===== config.mk =====
export PLATFORM = asap7
export DESIGN_NAME = shift_sequencer_flat
export DESIGN_NICKNAME = d
export VERILOG_FILES = /design/src/rtl/shift_seq_pkg.sv /design/src/rtl/shift_sequencer_if.sv /design/src/rtl/shift_reg_sync.sv /design/src/rtl/shift_sequencer.sv /design/src/flat_wrapper.sv
export SDC_FILE = /design/constraint.sdc
export NUM_CORES = 1
export LEC_CHECK = 0
export ABC_AREA = 1
export BUFFER_PORTS_ARGS = -buffer_cell BUFx2_ASAP7_75t_R
export CAP_MARGIN = 20
export CORE_MARGIN = 0.5
export CORE_UTILIZATION = 44
export CORNER = WC
export CTS_BUF_LIST = BUFx4_ASAP7_75t_R
export CTS_CLUSTER_DIAMETER = 8
export DETAILED_ROUTE_END_ITERATION = 16
export GPL_TIMING_DRIVEN = 0
export PLACE_DENSITY = 0.73
export SLEW_MARGIN = 30
export SYNTH_ARGS = -nofsm -noshare
export SYNTH_HDL_FRONTEND = slang
export SYNTH_HIERARCHICAL = 1
export SYNTH_MINIMUM_KEEP_SIZE = 0
export SYNTH_SLANG_ARGS = --single-unit
export TNS_END_PERCENT = 10

===== constraint.sdc =====
# times in ps, capacitances in fF
create_clock -name clk -period 1188 [get_ports clk]
set_clock_uncertainty 5 [all_clocks]
set_input_delay 59.4 -clock clk [delete_from_list [all_inputs] [get_ports clk]]
set_output_delay 59.4 -clock clk [all_outputs]
set_load 1 [all_outputs]

===== src/rtl/shift_seq_pkg.sv =====
// Shared types and sizing helpers for the shift sequencer slice.
package shift_seq_pkg;

  typedef enum logic [1:0] {IDLE, SHIFT, DONE} state_t;

  // Counter width able to hold 0..range-1; never narrower than one bit.
  function automatic int cnt_width(input int range);
    return (range > 1) ? $clog2(range) : 1;
  endfunction

endpackage


===== src/rtl/shift_sequencer_if.sv =====
// System-side word handshake between a producer/consumer and the shift sequencer.
interface shift_sequencer_if #(parameter int N = 8);
  logic [N-1:0] tx_data;
  logic         tx_valid;
  logic         tx_ready;
  logic [N-1:0] rx_data;
  logic         rx_valid;

  modport master (output tx_data, tx_valid, input tx_ready, rx_data, rx_valid);
  modport slave  (input tx_data, tx_valid, output tx_ready, rx_data, rx_valid);
endinterface


===== src/rtl/shift_reg_sync.sv =====
// Parallel-load / serial-shift register, MSB out, new bits enter at the LSB.
module shift_reg_sync #(
  parameter int N = 8
) (
  input  logic         clk,
  input  logic         reset,
  input  logic         load,
  input  logic         shift_en,
  input  logic         serial_in,
  input  logic [N-1:0] parallel_in,
  output logic         serial_out,
  output logic [N-1:0] parallel_out
);
  logic [N-1:0] q;

  always_ff @(posedge clk or posedge reset) begin
    if (reset) begin
      q <= '0;
    end else if (load) begin
      q <= parallel_in;
    end else if (shift_en) begin
      q <= {q[N-2:0], serial_in};
    end
  end

  assign serial_out   = q[N-1];
  assign parallel_out = q;
endmodule


===== src/rtl/shift_sequencer.sv =====
// Full-duplex serial link engine: loads a word, shifts it out MSB first on a
// divided sclk while sampling serial_in, then presents the received word.
module shift_sequencer
  import shift_seq_pkg::*;
#(
  parameter int N   = 8,
  parameter int DIV = 4
) (
  input  logic                  clk,
  input  logic                  reset,
  shift_sequencer_if.slave      bus,
  input  logic                  serial_in,
  output logic                  serial_out,
  output logic                  sclk,
  output logic                  busy
);
  localparam int BIT_W = cnt_width(N);
  localparam int DIV_W = cnt_width(DIV);
  localparam logic [BIT_W-1:0] BIT_LAST   = BIT_W'(N - 1);
  localparam logic [DIV_W-1:0] DIV_LAST   = DIV_W'(DIV - 1);
  localparam logic [DIV_W-1:0] RISE_LAST  = DIV_W'(DIV / 2 - 1);
  localparam logic [DIV_W-1:0] HIGH_FIRST = DIV_W'(DIV / 2);

  if ((DIV % 2 != 0) || (DIV < 2) || (N < 2)) begin : g_param_guard
    $error("shift_sequencer: DIV must be even and >= 2, N must be >= 2");
  end

  state_t           state, state_n;
  logic [DIV_W-1:0] div_cnt, div_cnt_n;
  logic [BIT_W-1:0] bit_cnt, bit_cnt_n;
  logic             sample, sample_en;
  logic             sclk_n;
  logic             load, shift_en, capture;
  logic [N-1:0]     q, shifted, rx_data_r;
  logic             unused_q_msb;

  shift_reg_sync #(.N(N)) u_shift_reg (
    .clk          (clk),
    .reset        (reset),
    .load         (load),
    .shift_en     (shift_en),
    .serial_in    (sample),
    .parallel_in  (bus.tx_data),
    .serial_out   (serial_out),
    .parallel_out (q)
  );

  // Word as it will look after the shift that ends the last bit.
  assign shifted      = {q[N-2:0], sample};
  assign unused_q_msb = q[N-1];

  always_ff @(posedge clk or posedge reset) begin
    if (reset) begin
      state <= IDLE;
    end else begin
      state <= state_n;
    end
  end

  always_comb begin
    state_n   = state;
    div_cnt_n = div_cnt;
    bit_cnt_n = bit_cnt;
    load      = 1'b0;
    shift_en  = 1'b0;
    capture   = 1'b0;
    sample_en = 1'b0;
    unique case (state)
      IDLE: begin
        if (bus.tx_valid && bus.tx_ready) begin
          load      = 1'b1;
          div_cnt_n = '0;
          bit_cnt_n = '0;
          state_n   = SHIFT;
        end
      end
      SHIFT: begin
        sample_en = (div_cnt == RISE_LAST);
        if (div_cnt == DIV_LAST) begin
          div_cnt_n = '0;
          shift_en  = 1'b1;
          if (bit_cnt == BIT_LAST) begin
            bit_cnt_n = '0;
            capture   = 1'b1;
            state_n   = DONE;
          end else begin
            bit_cnt_n = bit_cnt + 1'b1;
          end
        end else begin
          div_cnt_n = div_cnt + 1'b1;
        end
      end
      DONE: begin
        state_n = IDLE;
      end
      default: begin
        state_n = IDLE;
      end
    endcase
    // sclk is registered from the next divider phase so it lines up with div_cnt.
    sclk_n = (state_n == SHIFT) && (div_cnt_n >= HIGH_FIRST);
  end

  always_ff @(posedge clk or posedge reset) begin
    if (reset) begin
      div_cnt   <= '0;
      bit_cnt   <= '0;
      sample    <= 1'b0;
      sclk      <= 1'b0;
      rx_data_r <= '0;
    end else begin
      div_cnt <= div_cnt_n;
      bit_cnt <= bit_cnt_n;
      sclk    <= sclk_n;
      if (sample_en) begin
        sample <= serial_in;
      end
      if (capture) begin
        rx_data_r <= shifted;
      end
    end
  end

  assign bus.tx_ready = (state == IDLE) && !reset;
  assign bus.rx_valid = (state == DONE);
  assign bus.rx_data  = rx_data_r;
  assign busy         = (state != IDLE);
endmodule


===== src/flat_wrapper.sv =====
// flat-port wrapper written by rule: the top's interface ports become plain ports
module shift_sequencer_flat import shift_seq_pkg::*;
#(
  parameter int N   = 8,
  parameter int DIV = 4
)
  (clk, reset, serial_in, serial_out, sclk, busy, bus_tx_data, bus_tx_valid, bus_tx_ready, bus_rx_data, bus_rx_valid);
  shift_sequencer_if #(.N(N)) bus_i ();
  input  logic clk;
  input  logic reset;
  input  logic serial_in;
  output logic serial_out;
  output logic sclk;
  output logic busy;
  input wire logic [$bits(bus_i.tx_data)-1:0] bus_tx_data;
  input wire logic [$bits(bus_i.tx_valid)-1:0] bus_tx_valid;
  output wire logic [$bits(bus_i.tx_ready)-1:0] bus_tx_ready;
  output wire logic [$bits(bus_i.rx_data)-1:0] bus_rx_data;
  output wire logic [$bits(bus_i.rx_valid)-1:0] bus_rx_valid;
  assign bus_i.tx_data = bus_tx_data;
  assign bus_i.tx_valid = bus_tx_valid;
  assign bus_tx_ready = bus_i.tx_ready;
  assign bus_rx_data = bus_i.rx_data;
  assign bus_rx_valid = bus_i.rx_valid;
  shift_sequencer #(.N(N), .DIV(DIV)) u_core (.clk(clk), .reset(reset), .bus(bus_i), .serial_in(serial_in), .serial_out(serial_out), .sclk(sclk), .busy(busy));
endmodule

# Word-level counts from Yosys, hierarchy flattened
# Index checks and enable logic that the tools add are counted.
dict set report word_totals {
  register_bits 25
  inputBits 12
  wordCells 48
}
dict set report classes {
  add_sub_neg 2
  n_lt_le_gt_ge 1
  eq_ne 8
  mux 21
  reduce_logical 9
}
# operator count
set ops {}
lappend ops {{8-bit two-way mux} 2}
lappend ops {{2-bit two-way mux} 5}
lappend ops {{3-bit two-way mux} 3}
lappend ops {{1-bit two-way mux} 8}
lappend ops {{2-bit one-hot mux with 2 select lines} 2}
lappend ops {{2-bit by 1-bit equality test with 1-bit output (second input constant)} 3}
lappend ops {{3-bit one-hot mux with 2 select lines} 1}
lappend ops {{2-bit nonzero test} 3}
lappend ops {{2-bit equality test (second input constant)} 2}
lappend ops {{2-bit by 1-bit inequality test with 1-bit output (second input constant)} 2}
lappend ops {{3-bit by 1-bit adder with 3-bit output (second input constant)} 1}
lappend ops {{3-bit equality test (second input constant)} 1}
lappend ops {{1-bit logical AND} 3}
lappend ops {{3-bit AND reduction} 1}
lappend ops {{2-bit by 1-bit adder with 2-bit output (second input constant)} 1}
lappend ops {{2-bit >= comparator (second input constant)} 1}
lappend ops {{2-bit zero test} 1}
lappend ops {{1-bit zero test} 1}

# Logic depth before layout (Yosys ltp)
# Gate-level depths: netlist of run 1.
dict set report logic_depth {
  depth_word 7
  mapped_depth 9
  depth_no_buf 8
}

# Cells and area by module
# The synthesis of run 1 kept the hierarchy.
# mod instances cells_each area_per_inst_um2
set by_module_without_submodules {}
lappend by_module_without_submodules {shift_sequencer 1 96 13.676}
lappend by_module_without_submodules {shift_reg_sync 1 59 7.946}

# Least setup slack after synthesis of run 1
# OpenSTA, ideal clock, no wires.
dict set report synth_path {
  path_type {flip-flop to flip-flop}
  start {reg u_core.state[1]}
  end {reg u_core.u_shift_reg.q[4], in the netlist u_core/u_shift_reg/parallel_out[4]}
  setup_ps 36.1
  arrival_time_ps 361.3
  required_ps 1146.9
  slack_ps 785.6
  path_stages_with_launch 9
  n_path_buf 1
  period_less_slack_ps 402.4
  path_cell_list {DFFASRHQNx1 INVx3 NOR2x2 NAND2x2 INVx1 BUFx6f NOR2x2 NAND2x1 NAND2x2}
}
# element line
set synth_rtl {}
lappend synth_rtl {{start, declared} shift_sequencer.sv:28} ;# state_t state, state_n;
lappend synth_rtl {{start signal, assigned} shift_sequencer.sv:56} ;# state <= state_n;
lappend synth_rtl {{2-bit by 1-bit equality test with 1-bit output} shift_sequencer.sv:68} ;# unique case (state)
lappend synth_rtl {{1-bit two-way mux} shift_sequencer.sv:68}
lappend synth_rtl {{net u_core.shift_en} shift_sequencer.sv:33} ;# logic load, shift_en, capture;
lappend synth_rtl {{2-bit nonzero test (no line)} -}
lappend synth_rtl {{end signal, assigned} shift_reg_sync.sv:20} ;# q <= parallel_in;
lappend synth_rtl {{end signal, assigned} shift_reg_sync.sv:22} ;# q <= {q[N-2:0], serial_in};
lappend synth_rtl {{end, declared} shift_reg_sync.sv:14} ;# logic [N-1:0] q;
# The timed path passes the listed nets, and every way through them passes these cells.
# A chain may end at the register's enable or synchronous reset.

# Final worst setup path of run 1
dict set report layout_path {
  start {reg u_core.state[1]}
  end {reg u_core.u_shift_reg.q[7], in the netlist u_core/u_shift_reg/parallel_out[7]}
}
# Same word-level chain as after synthesis.

==> results.ini, run 1 <==
[drt]
dr.pass1.iters = 2
drcViolationCount = 0
vias_per_cell = 4.898
detail-route-antenna-nets = 0
vias = 1249
wl_m3_um = 129
routedLengthm2_um = 135
routed_wl_um = 284
post_drt_wl_per_cell_um = 1.114
m4_length_um = 14
drt_first_iter_violations = 43

[die]
ioPinCount = 25
fp.dieArea_um2 = 63.97
coreArea_um2 = 46.66
rows = 25
die_width_um = 7.998
initial_utilization_pct = 46.19
die_h_um = 7.998

[layout]
diodes = 0
area_growth_pct = 21.31
nFillCells = 276
nets = 218
final_cell_mix = INVx1, NAND2x1, DFFASRHQNx1, TIEHIx1, BUFx2
drive_gt1_share_pct = 23.90
final_common_cell = INVx1

[global_route]
use_m2_pct = 14.87
grt_max_degree = 20
top_usage_layer = M2
grt_overflow = 0
grt_use_m4_pct = 1.830
grt_pass1_wl_um = 511
grt_pass1_vias = 1205
use_m3_pct = 11.25
grt_use_total_pct = 6.000

[clock_tree]
htreeDepth = 1
tritoncts_num_sinks = 25
cts_tree = built
postCtsHoldBufs = 0
clk_pin_slew_ps = 39
cts-root-buf = BUFx4
clock_latency_ps = 76
postCtsSetupBuffers = 0
numCtsBuffers = 3
clock_path_buffers = 2
cts_resized = 0

[power_and_ir_drop]
max-vdd-ir-drop_uv = 779.5
p_per_area_mw_per_mm2 = 3176
finalPower_mw = 0.08303
power_leakage_nw = 243.6

[worst_setup_path]
slowest_delay_ps = 134
path_buf_inv = 3
start_kind = register
path_max_fanout = 7
worstSetupPathType = register to register
cp.required_ps = 1233
crit_arrival_ps = 479
cp_top_family = simple AND/OR/NAND/NOR gates
slowest_stage = DFFASRHQNx1
crit_chain = INVx3, NOR2x2, NAND2x2, INVx1, BUFx6f, NOR2x2, NAND2x1, NAND2x2
endpoint_kind = register

[synthesis]
syn_avg_cell_area_um2 = 0.1399
yosys_warnings = 34
synth_cells = 154
syn_area_um2 = 21.55

[hold_path]
hp-class = primary input to asynchronous set/reset pin

[timing]
min_period_over_period_pct = 36.57
worst_pin_slew_ps = 162.2
slew_headroom_pct = 49.30
fin_setup_tns_ps = 0
min_period_ps = 434.4
final_hold_viol_count = 0
report.final.slew_viol_count = 0
rsz0062_at_grt = false
max_freq_ghz = 2.302
setup_violations = 0

[place]
place.gp.congestion = 0.4830
place_hpwl_um = 236.7
port_buffers = 24

[run_status]
outcome = completed

[flow_run]
maxCapViolations = 0

-- worst paths after layout --
kind	start	endpoint	slack, ps	depth (start not counted)
worst max-delay path	u_core/state[1]$_DFF_PP0_	u_core/u_shift_reg/parallel_out[7]$_DFFE_PP0P_	754	8
worst min-delay path	reset	u_core/u_shift_reg/parallel_out[0]$_DFFE_PP0P_	3	2
max in group asynchronous	reset	u_core/bus.rx_data[7]$_DFFE_PP0P_	1131	2
min in group clk	serial_in	u_core/sample$_DFFE_PP0P_	3	3
worst max register to register	u_core/state[1]$_DFF_PP0_	u_core/u_shift_reg/parallel_out[7]$_DFFE_PP0P_	754	8
worst min register to register	u_core/bus.rx_data[4]$_DFFE_PP0P_	u_core/bus.rx_data[4]$_DFFE_PP0P_	75	1
-- state kept, by name, summed over array words and instances (netlist names) --
| signal | flops |
|---|---|
| u_core/u_shift_reg/parallel_out | 8 |
| u_core/bit_cnt | 3 |
| u_core/sample | 1 |
| u_core/div_cnt | 2 |
| u_core/bus.rx_data | 8 |
| u_core/state | 2 |
| u_core/sclk | 1 |
-- final cells by class --
cell class	count	area [um^2]	area share (%)
tie cells	25	1.094	4.183
flip-flops and latches	25	9.477	36.25
clock buffers	3	0.3062	1.171
inverters	33	1.545	5.912
clock inverters	1	0.05832	0.2231
repair buffers	24	1.750	6.693
well taps	50	1.458	5.577
plain buffers	3	0.6707	2.566
multi-input cells	91	9.783	37.42
-- power breakdown --
part	internal [mW]	switching, mW	leakage, nW
clock network	0.00376	0.00570	5.66
registers	0.0271	0.00492	59.9
logic	0.0160	0.0254	178
total	0.0468	0.0360	244
-- metrics by stage --
stage	setup slack, ps	instances	instance area, um^2	utilization, %	hold slack [ps]
2_1_floorplan	785.6	177	22.56	-	52.42
3_5_place_dp	758.4	251	25.78	55.25	76.79
3_3_place_gp	760.6	251	25.76	55.22	76.36
5_1_grt	741.9	255	26.14	56.03	3.226
4_1_cts	755.1	255	26.14	56.03	3.110
6_report	753.6	255	26.14	56.03	3.028
-- routing by layer --
layer,part of all wire [%],vias to the layer above
M1,-,541
M2,48,660
M3,45,35
M4,4.9,13
M5,1.8,0
M6,0,0
M7,0,-
Note: power is estimated with default switching activity, not from simulation.
==> run 2: changes to the inputs <==
--- a/config.mk
+++ b/config.mk
@@ -15,7 +15,7 @@
 export CTS_CLUSTER_DIAMETER = 8
 export DETAILED_ROUTE_END_ITERATION = 16
 export GPL_TIMING_DRIVEN = 0
-export PLACE_DENSITY = 0.73
+export PLACE_DENSITY = 0.75
 export SLEW_MARGIN = 30
 export SYNTH_ARGS = -nofsm -noshare
 export SYNTH_HDL_FRONTEND = slang
==> constraint.sdc (replaced) <==
# times in ps, capacitances in fF
create_clock -name clk -period 384 [get_ports clk]
set_clock_uncertainty 5 [all_clocks]
set_input_delay 19.2 -clock clk [delete_from_list [all_inputs] [get_ports clk]]
set_output_delay 19.2 -clock clk [all_outputs]
set_load 1 [all_outputs]
==> run 2 against run 1 <==
Against the previous run: global-route usage up 0.68 points; die area unchanged; cell area up 8.0%; register-to-register slack worse by 740 ps; sequential share of layout area down 2.7 points; critical endpoint is now bus_tx_ready; utilization up 4.5 points; final cell count up 9.4%.
==> results.ini, run 2 (synthesis gave the netlist of run 1 again) <==
[run_status]
outcome = completed

[place]
place.gp.congestion = 0.4826
port_buffers = 24
place_area_um2 = 25.92
place_hpwl_um = 239.4
placed_cells = 251

[worst_setup_path]
cp-startpoint = u_core/state[1]$_DFF_PP0_
cp.required_ps = 360
reg2reg_slack_ps = 13
worstSetupPathType = register to output port
path_max_fanout = 4
r2r-start = u_core/state[1]$_DFF_PP0_
r2r_end = u_core/u_shift_reg/parallel_out[7]$_DFFE_PP0P_
crit_arrival_ps = 349
reg2reg_depth = 8
crit_path_end = bus_tx_ready
start_kind = register
endpoint_kind = output port

[power_and_ir_drop]
clkPwrFrac_pct = 10.9
power_leakage_nw = 277.8
power.internal_mw = 0.1512
max-vdd-ir-drop_uv = 2395
p_per_area_mw_per_mm2 = 9410
switching_share_pct = 42.99
switchingPower_mw = 0.1143
seqPwrFrac_pct = 37.2
finalPower_mw = 0.2658
p_comb_share_pct = 51.9

[layout]
area_growth_pct = 31.06
fin_area_um2 = 28.24
fin_cells = 279
diodes = 0
nets = 242
drive_gt1_share_pct = 33.19
final_common_cell = BUFx2
final_cell_mix = BUFx2, INVx1, NAND2x1, DFFASRHQNx1, TIEHIx1

[global_route]
grt_pass1_wl_um = 558
grt_overflow = 0
grt_use_total_pct = 6.680
grt_pass1_vias = 1354
grt_max_degree = 20

[clock_tree]
clk_pin_slew_ps = 38
clock_path_buffers = 2
clock_latency_ps = 76
tritoncts_num_sinks = 25
numCtsBuffers = 3
htreeDepth = 1
cts-root-buf = BUFx4
cts_tree = built

[timing]
slew_headroom_pct = 59.27
worst_pin_slew_ps = 130.3
max_freq_ghz = 2.681
final_hold_viol_count = 0
min_period_over_period_pct = 97.14
min_period_ps = 373.0
fin_setup_tns_ps = 0
setup_violations = 0
report.final.slew_viol_count = 0

[hold_path]
hp-class = primary input to register

[drt]
vias_per_cell = 5.093
routed_wl_um = 311
drt_first_iter_violations = 7
vias = 1421
post_drt_wl_per_cell_um = 1.115
detail-route-antenna-nets = 0
wl_m3_um = 154
drcViolationCount = 0
dr.pass1.iters = 2
routedLengthm2_um = 131
m4_length_um = 13

[die]
rows = 25
initial_utilization_pct = 46.19
coreArea_um2 = 46.66
die_width_um = 7.998
ioPinCount = 25
fp.dieArea_um2 = 63.97
die_h_um = 7.998

[flow_run]
maxCapViolations = 0

==> run 2: critical path: stages (launching register included) <==
cell and delay [ps]:
DFFASRHQNx1 118, BUFx6f 44, AND2x2 37, NAND2x1 23, INVx1 18, BUFx2 31
==> run 2: how the worst min path moves through the flow <==
stage,endpoint,startpoint,depth (start not counted)
after floorplan,u_core/u_shift_reg/parallel_out[0]$_DFFE_PP0P_,reset,1
after global placement,u_core/sample$_DFFE_PP0P_,serial_in,3
after detailed placement,u_core/sample$_DFFE_PP0P_,serial_in,3
after CTS,u_core/div_cnt[0]$_DFF_PP0_,bus_tx_valid,4
after global routing,u_core/div_cnt[0]$_DFF_PP0_,bus_tx_valid,4
final,u_core/div_cnt[0]$_DFF_PP0_,bus_tx_valid,4
==> run 2: layout make-up <==
class                           instances  area (um^2)
Fill cell                             251        18.41
Multi-Input combinational cell         91        9.973
Sequential cell                        25        9.477
Timing Repair Buffer                   48        3.645
Inverter                               33        1.560
Tap cell                               50        1.458
Tie cell                               25        1.094
Buffer                                  3       0.6707
Clock buffer                            3       0.3062
Clock inverter                          1      0.05832
==> run 2: per-stage QoR <==
step                      hold slack (ps)  setup WS, ps  utilization [%]
after global placement              51.85        -25.43            55.53
after CTS                           3.223         1.931            59.94
after floorplan                     12.22        -3.331                -
final                               4.023         10.97            60.53
after global routing                5.447       -0.1681            60.53
after detailed placement            51.67        -25.82            55.56
==> run 2: layer usage <==
| metal | vias up | part of all wire, % | GRT usage (%) |
|---|---|---|---|
| M4 | 15 | 4.2 | 1.451 |
| M6 | 0 | 0 | 0 |
| M5 | 0 | 3.9 | 3.243 |
| M1 | 588 | - | - |
| M7 | - | 0 | 0 |
| M2 | 775 | 42 | 15.10 |
| M3 | 43 | 50 | 12.92 |
==> run 2: repair_timing <==
action / CTS / global route
gates cloned: 0 / 0
gates resized for setup: 0 / 1
setup buffers: 4 / 2
hold buffers: 18 / 0
endpoints found under the hold margin: 37 / 0
pin swaps: 2 / 1
setup endpoints to repair: 8 / 4
==> run 2: power groups by stage <==
stage / clock [mW] / combinational [mW] / sequential, mW
after floorplan: 0 / 0.113 / 0.0994
after global placement: 0 / 0.128 / 0.101
after detailed placement: 0 / 0.129 / 0.101
after CTS: 0.0300 / 0.134 / 0.0994
after global routing: 0.0310 / 0.146 / 0.100
final: 0.0289 / 0.138 / 0.0990
==> run 3: changes to the inputs <==
--- a/config.mk
+++ b/config.mk
@@ -19,7 +19,5 @@
 export SLEW_MARGIN = 30
 export SYNTH_ARGS = -nofsm -noshare
 export SYNTH_HDL_FRONTEND = slang
-export SYNTH_HIERARCHICAL = 1
-export SYNTH_MINIMUM_KEEP_SIZE = 0
 export SYNTH_SLANG_ARGS = --single-unit
 export TNS_END_PERCENT = 10
==> run 3 against run 2 <==
Against the previous run: via count increased by 1.8%; area after synthesis increased by 4.5%; die area increased by 4.0%; global-route usage increased by 0.50 points; critical path depth increased by 1; clock power increased by 2%; synthesized cell count decreased by 1.9%; final cell count increased by 5.0%; fmax increased by 1.2%; critical endpoint is now u_core.u_shift_reg.parallel_out[3]$_DFFE_PP0P_; register-to-register slack improved by 3 ps.
==> results.ini, run 3 <==
[timing]
fin_setup_tns_ps = 0
fin_ws_ps = 15.33
min_period_ps = 368.7
setup_violations = 0
slew_headroom_pct = 70.48
rsz0062_at_grt = false
worst_pin_slew_ps = 94.48
max_freq_ghz = 2.712
final_hold_viol_count = 0
min_period_over_period_pct = 96.01
report.final.slew_viol_count = 0
hold_ws_ps = 7.814

[layout]
final_cell_mix = BUFx2, INVx1, DFFASRHQNx1, TIEHIx1, NAND2x1
diodes = 0
multi_input_area_um2 = 11.07
nFillCells = 273
area_growth_pct = 35.28
seq_area_um2 = 9.477
nets = 254
drive_gt1_share_pct = 39.00
final_common_cell = BUFx2

[die]
die_width_um = 8.155
ioPinCount = 25
fp.dieArea_um2 = 66.50
coreArea_um2 = 49.66
initial_utilization_pct = 45.36
rows = 26
die_h_um = 8.155

[clock_tree]
clock_latency_ps = 78
tritoncts_num_sinks = 25
numCtsBuffers = 3
htreeDepth = 1
cts_tree = built
clk_pin_slew_ps = 40
clock_path_buffers = 2
cts-root-buf = BUFx4

[drt]
vias_per_cell = 4.939
detail-route-antenna-nets = 0
post_drt_wl_per_cell_um = 1.181
drt_first_iter_violations = 7
vias = 1447
drcViolationCount = 0
dr.pass1.iters = 3
routed_wl_um = 346

[worst_setup_path]
slowest_stage = DFFASRHQNx1
cp.required_ps = 430
worstSetupPathType = register to register
path_max_fanout = 10
start_kind = register
crit_chain = INVx1, NOR2x2, NAND2x2, BUFx4f, NAND3x1, NAND2x2
endpoint_kind = register
slowest_delay_ps = 107
cp_top_family = simple AND/OR/NAND/NOR gates
path_buf_inv = 2
crit_arrival_ps = 414
worst_path_most_repeated_cell = NAND2x2

[synthesis]
synth_top_area_share_pct = 42.07
async_flop_share_pct = 100.0
synth_area_leaders = DFFASRHQNx1, NAND3x1, NAND2x1, NAND2x2, INVx1
yosysMostFrequentCell = INVx1
synth_cells = 151
syn_area_um2 = 22.53
ys_ff_latch = 25
syn_avg_cell_area_um2 = 0.1492
synth_top_area_cell = DFFASRHQNx1
seq_area_frac_synth_pct = 42.07
synth_cell_types = 22
synth_commonest_cells = INVx1, DFFASRHQNx1, NAND2x1, NAND3x1
synth_flop_cell = DFFASRHQNx1
yosys_warnings = 1

[power_and_ir_drop]
switching_share_pct = 42.93
clkPwrFrac_pct = 8.6
power_leakage_nw = 302.6
max-vdd-ir-drop_uv = 2625
power.internal_mw = 0.1943
p_comb_share_pct = 58.9
seqPwrFrac_pct = 32.5
switchingPower_mw = 0.1464
p_per_area_mw_per_mm2 = 11190

[global_route]
grt_max_degree = 15
grt_overflow = 0
grt_pass1_wl_um = 600
grt_pass1_vias = 1419
grt_use_total_pct = 7.176

[run_status]
outcome = completed

[place]
port_buffers = 23
pre_cts_ws_ps = -39.50
place_hpwl_um = 257.2
place.gp.congestion = 0.4807

[hold_path]
hp-class = primary input to asynchronous set/reset pin

[flow_run]
maxCapViolations = 0

==> run 3: final timing paths <==
kind                       depth (start not counted)                                              to  slack, ps                              start
max                                                6  u_core.u_shift_reg.parallel_out[3]$_DFFE_PP0P_         15          u_core.state[1]$_DFF_PP0_
min                                                4               u_core.bus.rx_data[7]$_DFFE_PP0P_          8                              reset
max reg2reg                                        6  u_core.u_shift_reg.parallel_out[3]$_DFFE_PP0P_         15          u_core.state[1]$_DFF_PP0_
min reg2reg                                        1               u_core.bus.rx_data[0]$_DFFE_PP0P_         76  u_core.bus.rx_data[0]$_DFFE_PP0P_
max in group asynchronous                          5  u_core.u_shift_reg.parallel_out[4]$_DFFE_PP0P_        273                              reset
min in group clk                                   5  u_core.u_shift_reg.parallel_out[7]$_DFFE_PP0P_         11                     bus_tx_data[7]
==> run 3: kinds of logic (layout without fill, tap and decap cells) <==
| kind of cell | count (synthesis) | count (layout) | share of synthesized area [%] |
|---|---|---|---|
| flip-flops | 25 | 25 | 42.07 |
| AO/OA/AOI/OAI | 22 | 22 | 11.46 |
| buffers and inverters | 34 | 100 | 8.867 |
| XOR/XNOR | 1 | 1 | 0.7120 |
| AND/OR/NAND/NOR | 68 | 68 | 36.70 |
| other | 1 | 25 | 0.1942 |
==> run 3: area by class of cell <==
| class | count | area share [%] |
|---|---|---|
| Multi-Input combinational cell | 91 | 36.32 |
| Tie cell | 25 | 3.589 |
| Clock buffer | 3 | 1.005 |
| Timing Repair Buffer | 62 | 16.12 |
| Sequential cell | 25 | 31.10 |
| Tap cell | 52 | 4.976 |
| Inverter | 30 | 4.354 |
| Buffer | 4 | 2.344 |
| Clock inverter | 1 | 0.1914 |
==> run 3: power by group through the flow <==
stage | Sequential (mW) | Combinational [mW] | Clock (mW)
3_3_place_gp | 0.115 | 0.174 | 0
3_5_place_dp | 0.115 | 0.175 | 0
5_1_grt | 0.112 | 0.211 | 0.0322
6_report | 0.111 | 0.201 | 0.0294
4_1_cts | 0.112 | 0.187 | 0.0303
2_1_floorplan | 0.113 | 0.152 | 0
==> run 3: worst min-delay path: stages <==
cell and delay, ps:
BUFx2 23, BUFx2 30, BUFx2 30, INVx2 40
==> run 3: repair_timing <==
action / 4_1_cts / 5_1_grt
resized for setup: 2 / 0
setup buffers: 8 / 13
endpoints found under the setup margin: 22 / 20
hold buffers: 17 / 0
hold endpoints to repair: 22 / 0
pin swaps: 3 / 2
==> run 3: stage by stage <==
step                cell area [um^2]  power (mW)  utilization [%]  std cells
finish                         30.47      0.3410            61.36        293
global route                   30.47      0.3555            61.36        293
CTS                            29.51      0.3293            59.42        280
detailed placement             26.93      0.2908            54.23        251
global placement               26.77      0.2887            53.90        250
floorplan                      23.58      0.2656                -        175
==> run 3: metal layers <==
layer | wire [um] | part of all wire [%] | global-route usage (%)
M4 | 25 | 7.2 | 2.237
M3 | 172 | 50 | 14.26
M7 | 0 | 0 | 0
M5 | 11 | 3.2 | 2.668
M2 | 136 | 39 | 15.89
M6 | 0 | 0 | 0
